--- config.mk ---
export PLATFORM = asap7
export DESIGN_NAME = pc_redirect_unit
export DESIGN_NICKNAME = d
export VERILOG_FILES = /design/src/rtl/pc_redirect_unit.sv
export SDC_FILE = /design/constraint.sdc
export NUM_CORES = 1
export LEC_CHECK = 0
export BUFFER_PORTS_ARGS = -buffer_cell BUFx3_ASAP7_75t_R
export CORE_AREA = 3 3 14.3 14.5
export CORNER = BC
export CTS_BUF_LIST = BUFx4_ASAP7_75t_R BUFx8_ASAP7_75t_R
export DETAILED_ROUTE_END_ITERATION = 16
export DIE_AREA = 0 0 17.3 17.5
export GPL_TIMING_DRIVEN = 0
export PLACE_DENSITY = 0.66
export SETUP_SLACK_MARGIN = 10.0
export SYNTH_ARGS = -nofsm -noshare
export SYNTH_HDL_FRONTEND = slang
export SYNTH_SLANG_ARGS = --single-unit
--- constraint.sdc ---
# times in ps, capacitances in fF
create_clock -name clk -period 205 [get_ports clk]
set_input_delay 41 -clock clk [delete_from_list [all_inputs] [get_ports clk]]
set_output_delay 41 -clock clk [all_outputs]
set_load 10 [all_outputs]
--- src/rtl/pc_redirect_unit.sv ---
// rtl/pc_redirect_unit.sv - PC stage aligning a late branch decision with its early-captured target
// Holds/advances the PC, redirects with a one-cycle flush on taken branches, supports stall and sticky halt.
module pc_redirect_unit #(
   parameter logic [31:0] RESET_PC = 32'h0000_0000,
   parameter int unsigned PC_INCR  = 4
) (
   input  logic        clk,
   input  logic        rst,
   input  logic        stall,
   input  logic [2:0]  brOp,
   input  logic [31:0] brTarget,
   input  logic        isBranch,
   input  logic        halt,
   output logic [31:0] pc,
   output logic        pcValid,
   output logic        flush,
   output logic        halted
);

   typedef enum logic [1:0] {RUN, BR_WAIT, BR_HOLD, HALT} state_t;

   localparam logic [31:0] INCR    = 32'(PC_INCR);
   localparam logic [31:0] PC_INIT = RESET_PC & 32'hFFFF_FFFC;

   state_t      state_q, state_d;
   logic [31:0] pc_q, pc_d;
   logic [31:0] tgt_q, tgt_d;
   logic        dec_q, dec_d;
   logic        halt_pend_q, halt_pend_d;
   logic        pc_valid_q, pc_valid_d;
   logic        flush_q, flush_d;
   logic        halted_q, halted_d;
   logic        taken;

   // The comparator decision is only live in BR_WAIT; after a stall we rely on the captured copy.
   assign taken = (state_q == BR_WAIT) ? isBranch : dec_q;

   always_comb begin
      state_d     = state_q;
      pc_d        = pc_q;
      tgt_d       = tgt_q;
      dec_d       = dec_q;
      halt_pend_d = halt_pend_q;
      pc_valid_d  = pc_valid_q;
      flush_d     = 1'b0;
      halted_d    = halted_q;
      case (state_q)
         RUN: begin
            if (halt || halt_pend_q) begin
               state_d    = HALT;
               pc_valid_d = 1'b0;
               halted_d   = 1'b1;
            end else if (stall) begin
               pc_valid_d = 1'b1;
            end else if (brOp != 3'b000) begin
               tgt_d      = brTarget & 32'hFFFF_FFFC;
               state_d    = BR_WAIT;
               pc_valid_d = 1'b0;
            end else begin
               pc_d       = pc_q + INCR;
               pc_valid_d = 1'b1;
            end
         end
         BR_WAIT, BR_HOLD: begin
            if (state_q == BR_WAIT) begin
               dec_d = isBranch;
            end
            if (halt) begin
               halt_pend_d = 1'b1;
            end
            if (stall) begin
               state_d = BR_HOLD;
            end else begin
               state_d    = RUN;
               pc_valid_d = 1'b1;
               if (taken) begin
                  pc_d    = tgt_q;
                  flush_d = 1'b1;
               end else begin
                  pc_d = pc_q + INCR;
               end
            end
         end
         default: begin
            pc_valid_d = 1'b0;
            halted_d   = 1'b1;
         end
      endcase
   end

   always_ff @(posedge clk) begin
      if (rst) begin
         state_q     <= RUN;
         pc_q        <= PC_INIT;
         tgt_q       <= 32'h0;
         dec_q       <= 1'b0;
         halt_pend_q <= 1'b0;
         pc_valid_q  <= 1'b0;
         flush_q     <= 1'b0;
         halted_q    <= 1'b0;
      end else begin
         state_q     <= state_d;
         pc_q        <= pc_d;
         tgt_q       <= tgt_d;
         dec_q       <= dec_d;
         halt_pend_q <= halt_pend_d;
         pc_valid_q  <= pc_valid_d;
         flush_q     <= flush_d;
         halted_q    <= halted_d;
      end
   end

   assign pc      = pc_q;
   assign pcValid = pc_valid_q;
   assign flush   = flush_q;
   assign halted  = halted_q;

endmodule

==> out/metrics.cfg, run 1 <==
[finish]
nets = 611
mostFrequentLayoutCells = BUFx3, DFFHQNx1, INVx1
fin_area_um2 = 71.15
n_antenna_cell = 0
drive_above_1_share_pct = 45.31
areaGrowthSynthToFinish_pct = 27.35
fillers = 721
final_common_cell = BUFx3

[synth]
ys_seq_area_share_pct = 34.97
yosys.area_share.simple_pct = 27.51
synth_warnings = 1
synth-xor-area-share_pct = 0.5741
synth-compound-area-share_pct = 26.80
synthAdderAreaFrac_pct = 0
synth_area_per_cell_um2 = 0.1236
synth_cell_type_count = 40
syn_inst = 452
synthFlopType = DFFHQNx1
synth_area_um2 = 55.87
synthArstFlopShare_pct = 0
synth_comb_area_leader = simple AND/OR/NAND/NOR gates
ys_seq_elements = 67

[sta]
fin_ws_ps = -2.200
finalSetupViolCount = 2
finalCritPeriodShare_pct = 101.1
finalSetupTns_ps = -2.465
fin_crit_ps = 207.2
fin_skew_ps = 2.575
maxSlewHeadroom_pct = 84.61
slew_viol_final = 0
finalHoldViolations = 0
fmax_ghz = 4.826
worst_pin_slew_ps = 49.26
rsz0062_at_grt = true

[critical_path]
required_ps = 250
critPathArrivalTime_ps = 252
worstSetupEndpointType = flip-flop
cp_max_fo = 4
path_cells = OR5x1 > OR3x1 > BUFx6f > OR5x1 > OA211x2 > AO211x2
critPathKind = reg -> reg
critPathMaxStageDelay_ps = 43
worst_setup_path_start_kind = flip-flop
critPathMostFrequentCell = OR5x1
cp_slowest_cell = OR5x1

[pwr]
p_per_area_nw_per_um2 = 21060
p_leak_nw = 52.68
vdd_drop_max_mv = 12.14

[cts]
clkTransAtPathRegs_ps = 17
cts_tree = built
cts-buffers-inserted = 9
cts.path.max_buffers = 2
htreeDepth = 3
cts_num_sinks = 67
clk_latency_ps = 47
holdBufCountCts = 0
cts-root-buf = BUFx4

[floorplan]
die_y_um = 17.50
initial_core_util_pct = 44.93
dieArea_um2 = 302.8
die_w_um = 17.30
fp-row-count = 41
pin_count = 75
coreArea_um2 = 124.3

[detailed_routing]
drt-total-wl_um = 1606
viasPerCell = 7.416
drt_iter0_drc = 145
num_vias = 4880
wl_m3_um = 735
wl_m4_um = 201
post_drt_wl_per_cell_um = 2.441
drtAntennaViolNets = 0
drc_errors = 0
drt-m2-wl_um = 576
first_pass_iters = 4

[global_route]
grt_usage_pct = 6.204
gr-total-overflow = 0
grt_start_max_net_pins = 11
grt_pass1_vias = 4514
grt_pass1_wl_um = 2379

[placed_design]
placed_area_um2 = 64.68
place.gp.congestion = 0.5689
dp_hpwl_um = 1174
portBuffers = 70

[status]
outcome = finished with violations
failed_checks = setup timing

[flow_run]
maxCapViolCount = 0

[min_path]
hp-class = in -> reg

-- final timing paths --
check / start / end / slack [ps] / cells past startpoint
hold / removal: brTarget[21] / tgt_q[21]$_SDFFE_PP0P_ / 11 / 2
hold reg to reg: tgt_q[26]$_SDFFE_PP0P_ / pc[26]$_SDFFE_PP0P_ / 50 / 2
setup / recovery: pc[9]$_SDFFE_PP0P_ / pc[30]$_SDFFE_PP0P_ / -2 / 6
setup reg to reg: pc[9]$_SDFFE_PP0P_ / pc[30]$_SDFFE_PP0P_ / -2 / 6
-- area by class of cell --
type,count,area [um2],share of cell area [%]
Tie cell,2,0.08748,0.1230
Multi-Input combinational cell,289,30.92,43.46
Inverter,54,2.406,3.381
Clock inverter,2,0.1166,0.1639
Timing Repair Buffer,108,9.987,14.04
Sequential cell,67,19.64,27.60
Buffer,40,4.024,5.656
Tap cell,82,2.391,3.361
Clock buffer,14,1.575,2.213
-- flip-flops by register name, indices dropped and copies added, names as in the netlist --
register / cells
flush: 1
tgt_q: 30
pcValid: 1
halted: 1
pc: 30
halt_pend_q: 1
state_q: 2
dec_q: 1
-- kinds of logic after synthesis --
family                 after synthesis
XOR/XNOR                             2
buffers and inverters               95
AO/OA/AOI/OAI                      126
flip-flops                          67
AND/OR/NAND/NOR                    161
other                                1
-- cell usage after synthesis (2+ instances only) --
cell type  number  area [um2]
NOR3x1          4      0.6415
INVx2           2      0.1166
INVx1          52       2.274
OR4x1          28       2.858
OR3x2           2      0.2041
AOI21x1         9       1.050
OA21x2         11       1.123
AND4x1          8      0.8165
BUFx6f          2      0.2916
OR5x1           5      0.5832
AND2x2         11      0.9623
BUFx3           4      0.3499
NAND2x1        35       3.062
OA211x2        41       4.782
NOR2x1         17       1.487
OAI21x1         6      0.6998
OR3x1          25       2.187
BUFx2          34       2.479
AOI221x1        4      0.8165
AO32x1         10       1.166
AND5x1          4      0.4666
AND3x1         11      0.9623
OR4x2           2      0.2333
OAI22x1         7       1.021
AO31x2          3      0.6998
AO21x1         29       2.537
OR2x2           7      0.6124
DFFHQNx1       67       19.54
-- worst max-delay path, delay by kind of cell (launching register included) --
kind | cells | cell delay (ps)
buf+inv | 1 | 14
compound gates | 2 | 43
flops | 1 | 38
simple gates | 3 | 108
-- report_power, final --
part,total [mW],internal (mW),switching (mW)
combinational,0.531,0.245,0.285
sequential,0.607,0.572,0.0352
clock,0.361,0.185,0.176
-- per-stage QoR --
step / cells / hold slack [ps] / power (mW) / utilization, % / worst slack [ps]
2_1_floorplan: 453 / 41.88 / 1.005 / - / -9.004
3_3_place_gp: 605 / 46.33 / 1.096 / 52.02 / -20.01
3_5_place_dp: 605 / 46.37 / 1.098 / 52.02 / -22.23
4_1_cts: 648 / 10.41 / 1.484 / 55.89 / -8.063
5_1_grt: 658 / 9.347 / 1.539 / 57.22 / -4.645
6_report: 658 / 11.39 / 1.498 / 57.22 / -2.200
-- layer usage --
layer | global-route usage [%] | vias up | part of all wire [%]
M4 | 2.745 | 76 | 13
M3 | 11.93 | 351 | 46
M1 | - | 1860 | -
M2 | 12.91 | 2593 | 36
M5 | 2.725 | 0 | 5.7
M7 | 0 | - | 0
M6 | 0 | 0 | 0
-- timing repair --
action                     in CTS  in global routing
gates resized for setup        19                 31
pin swaps                      17                 20
cloned                          0                  2
setup endpoints to repair      57                 60
setup buffers                  27                  9
Power figures use the tool's default switching activity.
==> inputs of run 2 (changes only) <==
- ABC_AREA: not set -> 1
- CORE_AREA: 3 3 14.3 14.5 -> 3 3 14.7 14.9
- DIE_AREA: 0 0 17.3 17.5 -> 0 0 17.7 17.9
==> run 2 against run 1 <==
Compared with the run above:
- the flow now finishes without violations
- clock power decreased by 3%
- worst setup slack improved by 17 ps
- synthesized cell count rose by 10%
- count of clock-buffer cells in the layout fell by 2
- area after synthesis up 8.2%
- final cell count is 4.4% higher
- critical path type unchanged
- largest cell class unchanged
==> out/metrics.cfg, run 2 <==
[critical_path]
path_cells = INVx2 > AO21x1 > NAND2x2 > NAND2x2 > INVx4 > BUFx6f > AOI21x1 > OAI21x1 > AOI21x1  ; was OR5x1 > OR3x1 > BUFx6f > OR5x1 > OA211x2 > AO211x2
setup.worst_path.end = pc[20]$_SDFFE_PP0P_  ; was pc[30]$_SDFFE_PP0P_
r2r_end = pc[20]$_SDFFE_PP0P_  ; was pc[30]$_SDFFE_PP0P_
cp_num_cells = 9  ; was 6
path_buf_inv = 3  ; was 1
startpoint = state_q[0]$_SDFFE_PP0P_  ; was pc[9]$_SDFFE_PP0P_
regToRegStartpoint = state_q[0]$_SDFFE_PP0P_  ; was pc[9]$_SDFFE_PP0P_
critPathKind = reg -> reg  ; unchanged
cp_max_fo = 10  ; was 4
worstSetupEndpointType = flip-flop  ; unchanged
critPathMaxStageDelay_ps = 52  ; was 43 ps
required_ps = 241  ; was 250 ps
r2r_slack_ps = 15  ; was -2 ps
critPathTopFamily = compound AO/OA/AOI/OAI gates  ; was simple AND/OR/NAND/NOR gates
worst_setup_path_start_kind = flip-flop  ; unchanged
cp_slowest_cell = DFFHQNx2  ; was OR5x1
r2r_cells = 9  ; was 6
critPathArrivalTime_ps = 226  ; was 252 ps

[synth]
ys_seq_elements = 67  ; unchanged
ys_seq_area_share_pct = 32.30  ; was 34.97%
synthTopCellsByArea = DFFHQNx1, NAND2x1, AOI21x1  ; was DFFHQNx1, OA211x2, NAND2x1
synth_most_common_cell = NAND2x1  ; was DFFHQNx1
synthFlopType = DFFHQNx1  ; unchanged
synth.largest_area_cell = DFFHQNx1  ; unchanged
synth_cell_type_count = 24  ; was 40
netlist.area_leader.share_pct = 32.30  ; was 34.97%
synth_area_per_cell_um2 = 0.1214  ; was 0.1236 um2
synthArstFlopShare_pct = 0  ; unchanged
synth_warnings = 1  ; unchanged
synth.top_cells.by_count = NAND2x1, DFFHQNx1, NOR2x1, AOI21x1, INVx1  ; was DFFHQNx1, INVx1, OA211x2, NAND2x1, BUFx2
synth_area_um2 = 60.48  ; was 55.87 um2
syn_inst = 498  ; was 452

[floorplan]
pin_count = 75  ; unchanged
initial_core_util_pct = 44.66  ; was 44.93%
die_y_um = 17.90  ; was 17.50 um
coreArea_um2 = 135.4  ; was 124.3 um2
fp-row-count = 43  ; was 41
dieArea_um2 = 316.8  ; was 302.8 um2
die_w_um = 17.70  ; was 17.30 um

[pwr]
p_leak_nw = 47.24  ; was 52.68 nW
vdd_drop_max_mv = 7.157  ; was 12.14 mV
swShare_pct = 35.85  ; was 33.11%
p_clk_share_pct = 23.9  ; was 24.1%
p_seq_share_pct = 41.8  ; was 40.5%
p_int_mw = 0.9403  ; was 1.002 mW
combPwrFrac_pct = 34.3  ; was 35.4%
netSwitchingPower_mw = 0.5256  ; was 0.4961 mW
p_per_area_nw_per_um2 = 20010  ; was 21060 nW/um2

[global_route]
grt_pass1_vias = 4141  ; was 4514
grt_start_max_net_pins = 12  ; was 11
grt_usage_pct = 5.600  ; was 6.204%
gr-total-overflow = 0  ; unchanged
grt_pass1_wl_um = 2220  ; was 2379 um

[cts]
clk_latency_ps = 48  ; was 47 ps
cts_tree = built  ; unchanged
cts_num_sinks = 67  ; unchanged
cts-buffers-inserted = 9  ; unchanged
htreeDepth = 3  ; unchanged
cts-root-buf = BUFx4  ; unchanged
clkTransAtPathRegs_ps = 17  ; about the same
holdBufCountCts = 0  ; unchanged
cts.path.max_buffers = 2  ; unchanged

[sta]
fin_crit_ps = 190.2  ; was 207.2 ps
finalSetupViolCount = 0  ; was 2
fmax_ghz = 5.258  ; was 4.826 GHz
finalSetupTns_ps = 0  ; was -2.465 ps
worst_pin_slew_ps = 53.12  ; was 49.26 ps
maxSlewHeadroom_pct = 83.40  ; was 84.61%
slew_viol_final = 0  ; unchanged
finalHoldViolations = 0  ; unchanged
rsz0062_at_grt = true  ; unchanged
fin_worst_hold_slack_ps = 8.615  ; was 11.39 ps
fin_skew_ps = 2.942  ; was 2.575 ps
finalCritPeriodShare_pct = 92.78  ; was 101.1%
fin_ws_ps = 14.80  ; was -2.200 ps

[finish]
fin_util_pct = 54.09  ; was 57.22%
mostFrequentLayoutCells = BUFx3, NAND2x1, DFFHQNx1  ; was BUFx3, DFFHQNx1, INVx1
final_common_cell = BUFx3  ; unchanged
areaGrowthSynthToFinish_pct = 21.12  ; was 27.35%
fin_area_um2 = 73.25  ; was 71.15 um2
n_antenna_cell = 0  ; unchanged
nets = 636  ; was 611
drive_above_1_share_pct = 37.94  ; was 45.31%

[detailed_routing]
drt-total-wl_um = 1466  ; was 1606 um
drtAntennaViolNets = 0  ; unchanged
viasPerCell = 6.527  ; was 7.416
first_pass_iters = 4  ; unchanged
drc_errors = 0  ; unchanged
post_drt_wl_per_cell_um = 2.134  ; was 2.441 um
num_vias = 4484  ; was 4880
drt_iter0_drc = 61  ; was 145

[status]
outcome = finished, final reports clean  ; was finished with violations

[placed_design]
dp_hpwl_um = 1178  ; was 1174 um
place.gp.congestion = 0.5439  ; was 0.5689
placed_area_um2 = 69.17  ; was 64.68 um2
dp_slack_ps = -4.779  ; was -22.23 ps
portBuffers = 70  ; unchanged

[flow_run]
maxCapViolCount = 0  ; unchanged

[min_path]
hp-class = in -> reg  ; unchanged

## run 2: cell types whose count changed after synthesis, moves of 7 or more
cell,before,now
AND2x2,11,22
INVx1,52,45
AOI21x1,9,49
AO32x1,10,0
NAND2x1,35,86
OAI21x1,6,41
OR4x1,28,0
BUFx2,34,15
AND4x1,8,0
OA211x2,41,32
AO21x1,29,15
OAI22x1,7,0
NOR2x1,17,59
OR3x1,25,0
## run 2: through the flow
stage                     instances  total power, mW
after floorplan                 499            1.002
after global placement          655            1.089
after detailed placement        655            1.091
after CTS                       677            1.446
after global routing            687            1.509
final                           687            1.466
## run 2: worst min-delay path by stage
stage,start,endpoint,depth (start not counted)
floorplan,stall,flush$_SDFF_PP0_,2
global placement,pc[31]$_SDFFE_PP0P_,pc[31]$_SDFFE_PP0P_,3
detailed placement,tgt_q[3]$_SDFFE_PP0P_,pc[3]$_SDFFE_PP0P_,2
CTS,stall,flush$_SDFF_PP0_,3
global route,stall,flush$_SDFF_PP0_,3
finish,stall,flush$_SDFF_PP0_,3
## run 2: layer usage
metal	share of wire [%]	global-route usage, %	routed length (um)	up-vias
M5	5.7	2.559	83	2
M7	0	0	0	-
M2	39	11.96	574	2383
M4	11	2.795	157	69
M3	44	10.17	650	217
M6	0	0	0	0
M1	-	-	-	1813
## run 2: area by class of cell
type | count | area, um2
fillers | 774 | 62.17
clock inverters | 4 | 0.3062
well taps | 86 | 2.508
clock buffers | 12 | 1.298
inverters | 49 | 2.260
flip-flops and latches | 67 | 19.65
plain buffers | 27 | 2.799
repair buffers | 86 | 7.698
tie cells | 2 | 0.08748
multi-input cells | 354 | 36.64
## run 2: cell families (layout without fill, tap and decap cells)
kind of cell    Yosys count  count (layout)  synth area share (%)
compound gates          145             145                 27.05
xor+xnor                  7               7                 1.856
buf+inv                  76             178                 7.522
flops                    67              67                 32.30
other cells               1               2               0.07232
simple gates            202             202                 31.20
## run 2: worst reg2reg max path: stages, from the launching register on
cell and delay (ps):
DFFHQNx2 52, INVx2 11, AO21x1 18, NAND2x2 10, NAND2x2 17, INVx4 13
BUFx6f 20, AOI21x1 16, OAI21x1 12, AOI21x1 9
## run 2: what timing repair did
action,4_1_cts,5_1_grt
setup buffers,6,10
gates resized for setup,11,14
pin swaps,3,3
endpoints found under the setup margin,31,40
## run 2: power groups by stage
stage                     combinational [mW]  clock, mW  sequential [mW]
final                                  0.503      0.351            0.612
after global routing                   0.525      0.370            0.614
after global placement                 0.460          0            0.628
after CTS                              0.482      0.352            0.612
after floorplan                        0.378          0            0.624
after detailed placement               0.462          0            0.629
==> inputs of run 3 (changes only) <==
- PLACE_DENSITY: 0.66 -> 0.64
- clock period: 205 -> 195 ps (I/O delays scaled with it)
==> run 3 against run 2 <==
Compared with the run above:
- register-to-register slack worse by 8 ps
- core utilization is 2.2 points higher
- global-route usage is 0.12 points higher
- sequential share of layout area is 0.99 points lower
- first-iteration DRC count is 41% higher
- design area is 4.1% higher
- wire length is 4.4% higher
- critical path depth stayed put
- clock power is 3% higher
- combinational power is 9.1% higher
- sequential power is 5.6% higher
- critical path type unchanged
- largest cell class unchanged
==> out/metrics.cfg, run 3 (same netlist as run 2, synthesis figures left out) <==
[status]
outcome = finished, final reports clean  ; unchanged

[sta]
rsz0062_at_grt = true  ; unchanged
finalCritPeriodShare_pct = 96.68  ; was 92.78%
fmax_ghz = 5.305  ; was 5.258 GHz
finalHoldViolations = 0  ; unchanged
finalSetupTns_ps = 0  ; unchanged
worst_pin_slew_ps = 51.32  ; was 53.12 ps
maxSlewHeadroom_pct = 83.96  ; was 83.40%
fin_skew_ps = 3.863  ; was 2.942 ps
slew_viol_final = 0  ; unchanged
fin_crit_ps = 188.5  ; was 190.2 ps
fin_ws_ps = 6.483  ; was 14.80 ps
finalSetupViolCount = 0  ; unchanged

[global_route]
grt_pass1_wl_um = 2286  ; was 2220 um
gr-total-overflow = 0  ; unchanged
grt_start_max_net_pins = 13  ; was 12
grt_usage_pct = 5.723  ; was 5.600%
grt_pass1_vias = 4327  ; was 4141

[floorplan]
fp-row-count = 43  ; unchanged
initial_core_util_pct = 44.66  ; unchanged
pin_count = 75  ; unchanged
die_w_um = 17.70  ; unchanged
coreArea_um2 = 135.4  ; unchanged
dieArea_um2 = 316.8  ; unchanged
die_y_um = 17.90  ; unchanged

[detailed_routing]
viasPerCell = 6.502  ; was 6.527
drt-total-wl_um = 1530  ; was 1466 um
first_pass_iters = 3  ; was 4
drtAntennaViolNets = 0  ; unchanged
num_vias = 4597  ; was 4484
drt_iter0_drc = 86  ; was 61
drc_errors = 0  ; unchanged
post_drt_wl_per_cell_um = 2.164  ; was 2.134 um

[placed_design]
portBuffers = 70  ; unchanged
place.gp.congestion = 0.5345  ; was 0.5439
dp_slack_ps = -8.490  ; was -4.779 ps
placedCellCount = 655  ; unchanged
dp_hpwl_um = 1197  ; was 1178 um
placed_area_um2 = 69.28  ; was 69.17 um2

[min_path]
hold_path_startpoint = stall  ; unchanged
hp-class = in -> reg  ; unchanged
whs_path_depth = 3  ; unchanged
whs_endpoint = flush$_SDFF_PP0_  ; unchanged

[finish]
drive_above_1_share_pct = 43.96  ; was 37.94%
fin_area_um2 = 76.27  ; was 73.25 um2
fillers = 768  ; was 774
mostFrequentLayoutCells = BUFx3, NAND2x1, DFFHQNx1  ; unchanged
nets = 656  ; was 636
n_antenna_cell = 0  ; unchanged
multiInputGateArea_um2 = 37.37  ; was 36.64 um2
areaGrowthSynthToFinish_pct = 26.11  ; was 21.12%
final_common_cell = BUFx3  ; unchanged
layoutNonFillerInstCount = 707  ; was 687
register_area_um2 = 19.71  ; was 19.65 um2

[critical_path]
worstSetupEndpointType = flip-flop  ; unchanged
path_buf_inv = 3  ; unchanged
critPathArrivalTime_ps = 224  ; was 226 ps
worst_setup_path_start_kind = flip-flop  ; unchanged
r2r_cells = 9  ; unchanged
regToRegStartpoint = state_q[0]$_SDFFE_PP0P_  ; unchanged
cp_slowest_cell = DFFHQNx2  ; unchanged
critPathMaxStageDelay_ps = 52  ; about the same
required_ps = 231  ; was 241 ps
critPathKind = reg -> reg  ; unchanged
cp_max_fo = 7  ; was 10
r2r_slack_ps = 6  ; was 15 ps
r2r_end = pc[19]$_SDFFE_PP0P_  ; was pc[20]$_SDFFE_PP0P_
critPathTopFamily = flip-flops  ; was compound AO/OA/AOI/OAI gates
path_cells = INVx2 > AO21x1 > NAND2x2 > NAND2x2 > INVx4 > BUFx6f > AOI21x1 > OAI21x1 > AOI21x1  ; unchanged

[cts]
cts-buffers-inserted = 9  ; unchanged
cts.path.max_buffers = 2  ; unchanged
htreeDepth = 3  ; unchanged
cts_tree = built  ; unchanged
clkTransAtPathRegs_ps = 18  ; was 17 ps
cts_num_sinks = 67  ; unchanged
clk_latency_ps = 49  ; was 48 ps
cts-root-buf = BUFx4  ; unchanged

[pwr]
p_per_area_nw_per_um2 = 20390  ; was 20010 nW/um2
vdd_drop_max_mv = 7.875  ; was 7.157 mV
p_leak_nw = 51.27  ; was 47.24 nW

[flow_run]
maxCapViolCount = 0  ; unchanged

==> run 3: worst max-delay path by stage <==
stage	from	endpoint	slack, ps	cells after the start
3_3_place_gp	state_q[1]$_SDFFE_PP0P_	pc[19]$_SDFFE_PP0P_	-8	9
5_1_grt	state_q[0]$_SDFFE_PP0P_	pc[19]$_SDFFE_PP0P_	-0.8	9
3_5_place_dp	state_q[1]$_SDFFE_PP0P_	pc[19]$_SDFFE_PP0P_	-8	9
4_1_cts	state_q[0]$_SDFFE_PP0P_	tgt_q[26]$_SDFFE_PP0P_	7	8
6_report	state_q[0]$_SDFFE_PP0P_	pc[19]$_SDFFE_PP0P_	6	9
2_1_floorplan	state_q[0]$_SDFFE_PP0P_	tgt_q[20]$_SDFFE_PP0P_	10	8
==> run 3: report_power, final <==
| part | leakage, nW | internal (mW) | switching, mW |
|---|---|---|---|
| clock network | 1.18 | 0.150 | 0.211 |
| registers | 11.5 | 0.597 | 0.0488 |
| logic | 38.6 | 0.236 | 0.313 |
==> run 3: layer usage <==
metal	track usage [%]	wire, um
M2	11.71	570
M3	10.93	713
M4	2.685	157
M5	2.672	88
M6	0	0
M7	0	0
==> run 3: through the flow <==
stage / total power [mW] / hold WS (ps) / utilization, %
floorplan: 1.055 / 42.96 / -
global placement: 1.147 / 49.71 / 51.16
detailed placement: 1.150 / 50.45 / 51.16
CTS: 1.536 / 4.587 / 54.11
global route: 1.603 / 3.926 / 56.32
finish: 1.555 / 5.851 / 56.32
==> run 3: worst min-delay path, cell delays in order <==
cell,delay [ps]
BUFx3,11
INVx1,5
AND3x1,11
==> run 3: timing repair <==
| item | CTS | global route |
|---|---|---|
| setup endpoints to repair | 62 | 71 |
| cloned | 2 | 4 |
| endpoints found under the hold margin | 0 | 0 |
| hold buffers | 0 | 0 |
| resized for setup | 27 | 47 |
| setup buffers | 16 | 14 |
| pin swaps | 11 | 18 |
==> run 3: area by class of cell <==
cell class | instances | share of cell area, %
multi-input cells | 354 | 49.00
flip-flops and latches | 67 | 25.85
repair buffers | 106 | 12.66
plain buffers | 27 | 3.804
well taps | 86 | 3.288
inverters | 49 | 3.231
clock buffers | 10 | 1.434
clock inverters | 6 | 0.6309
tie cells | 2 | 0.1147
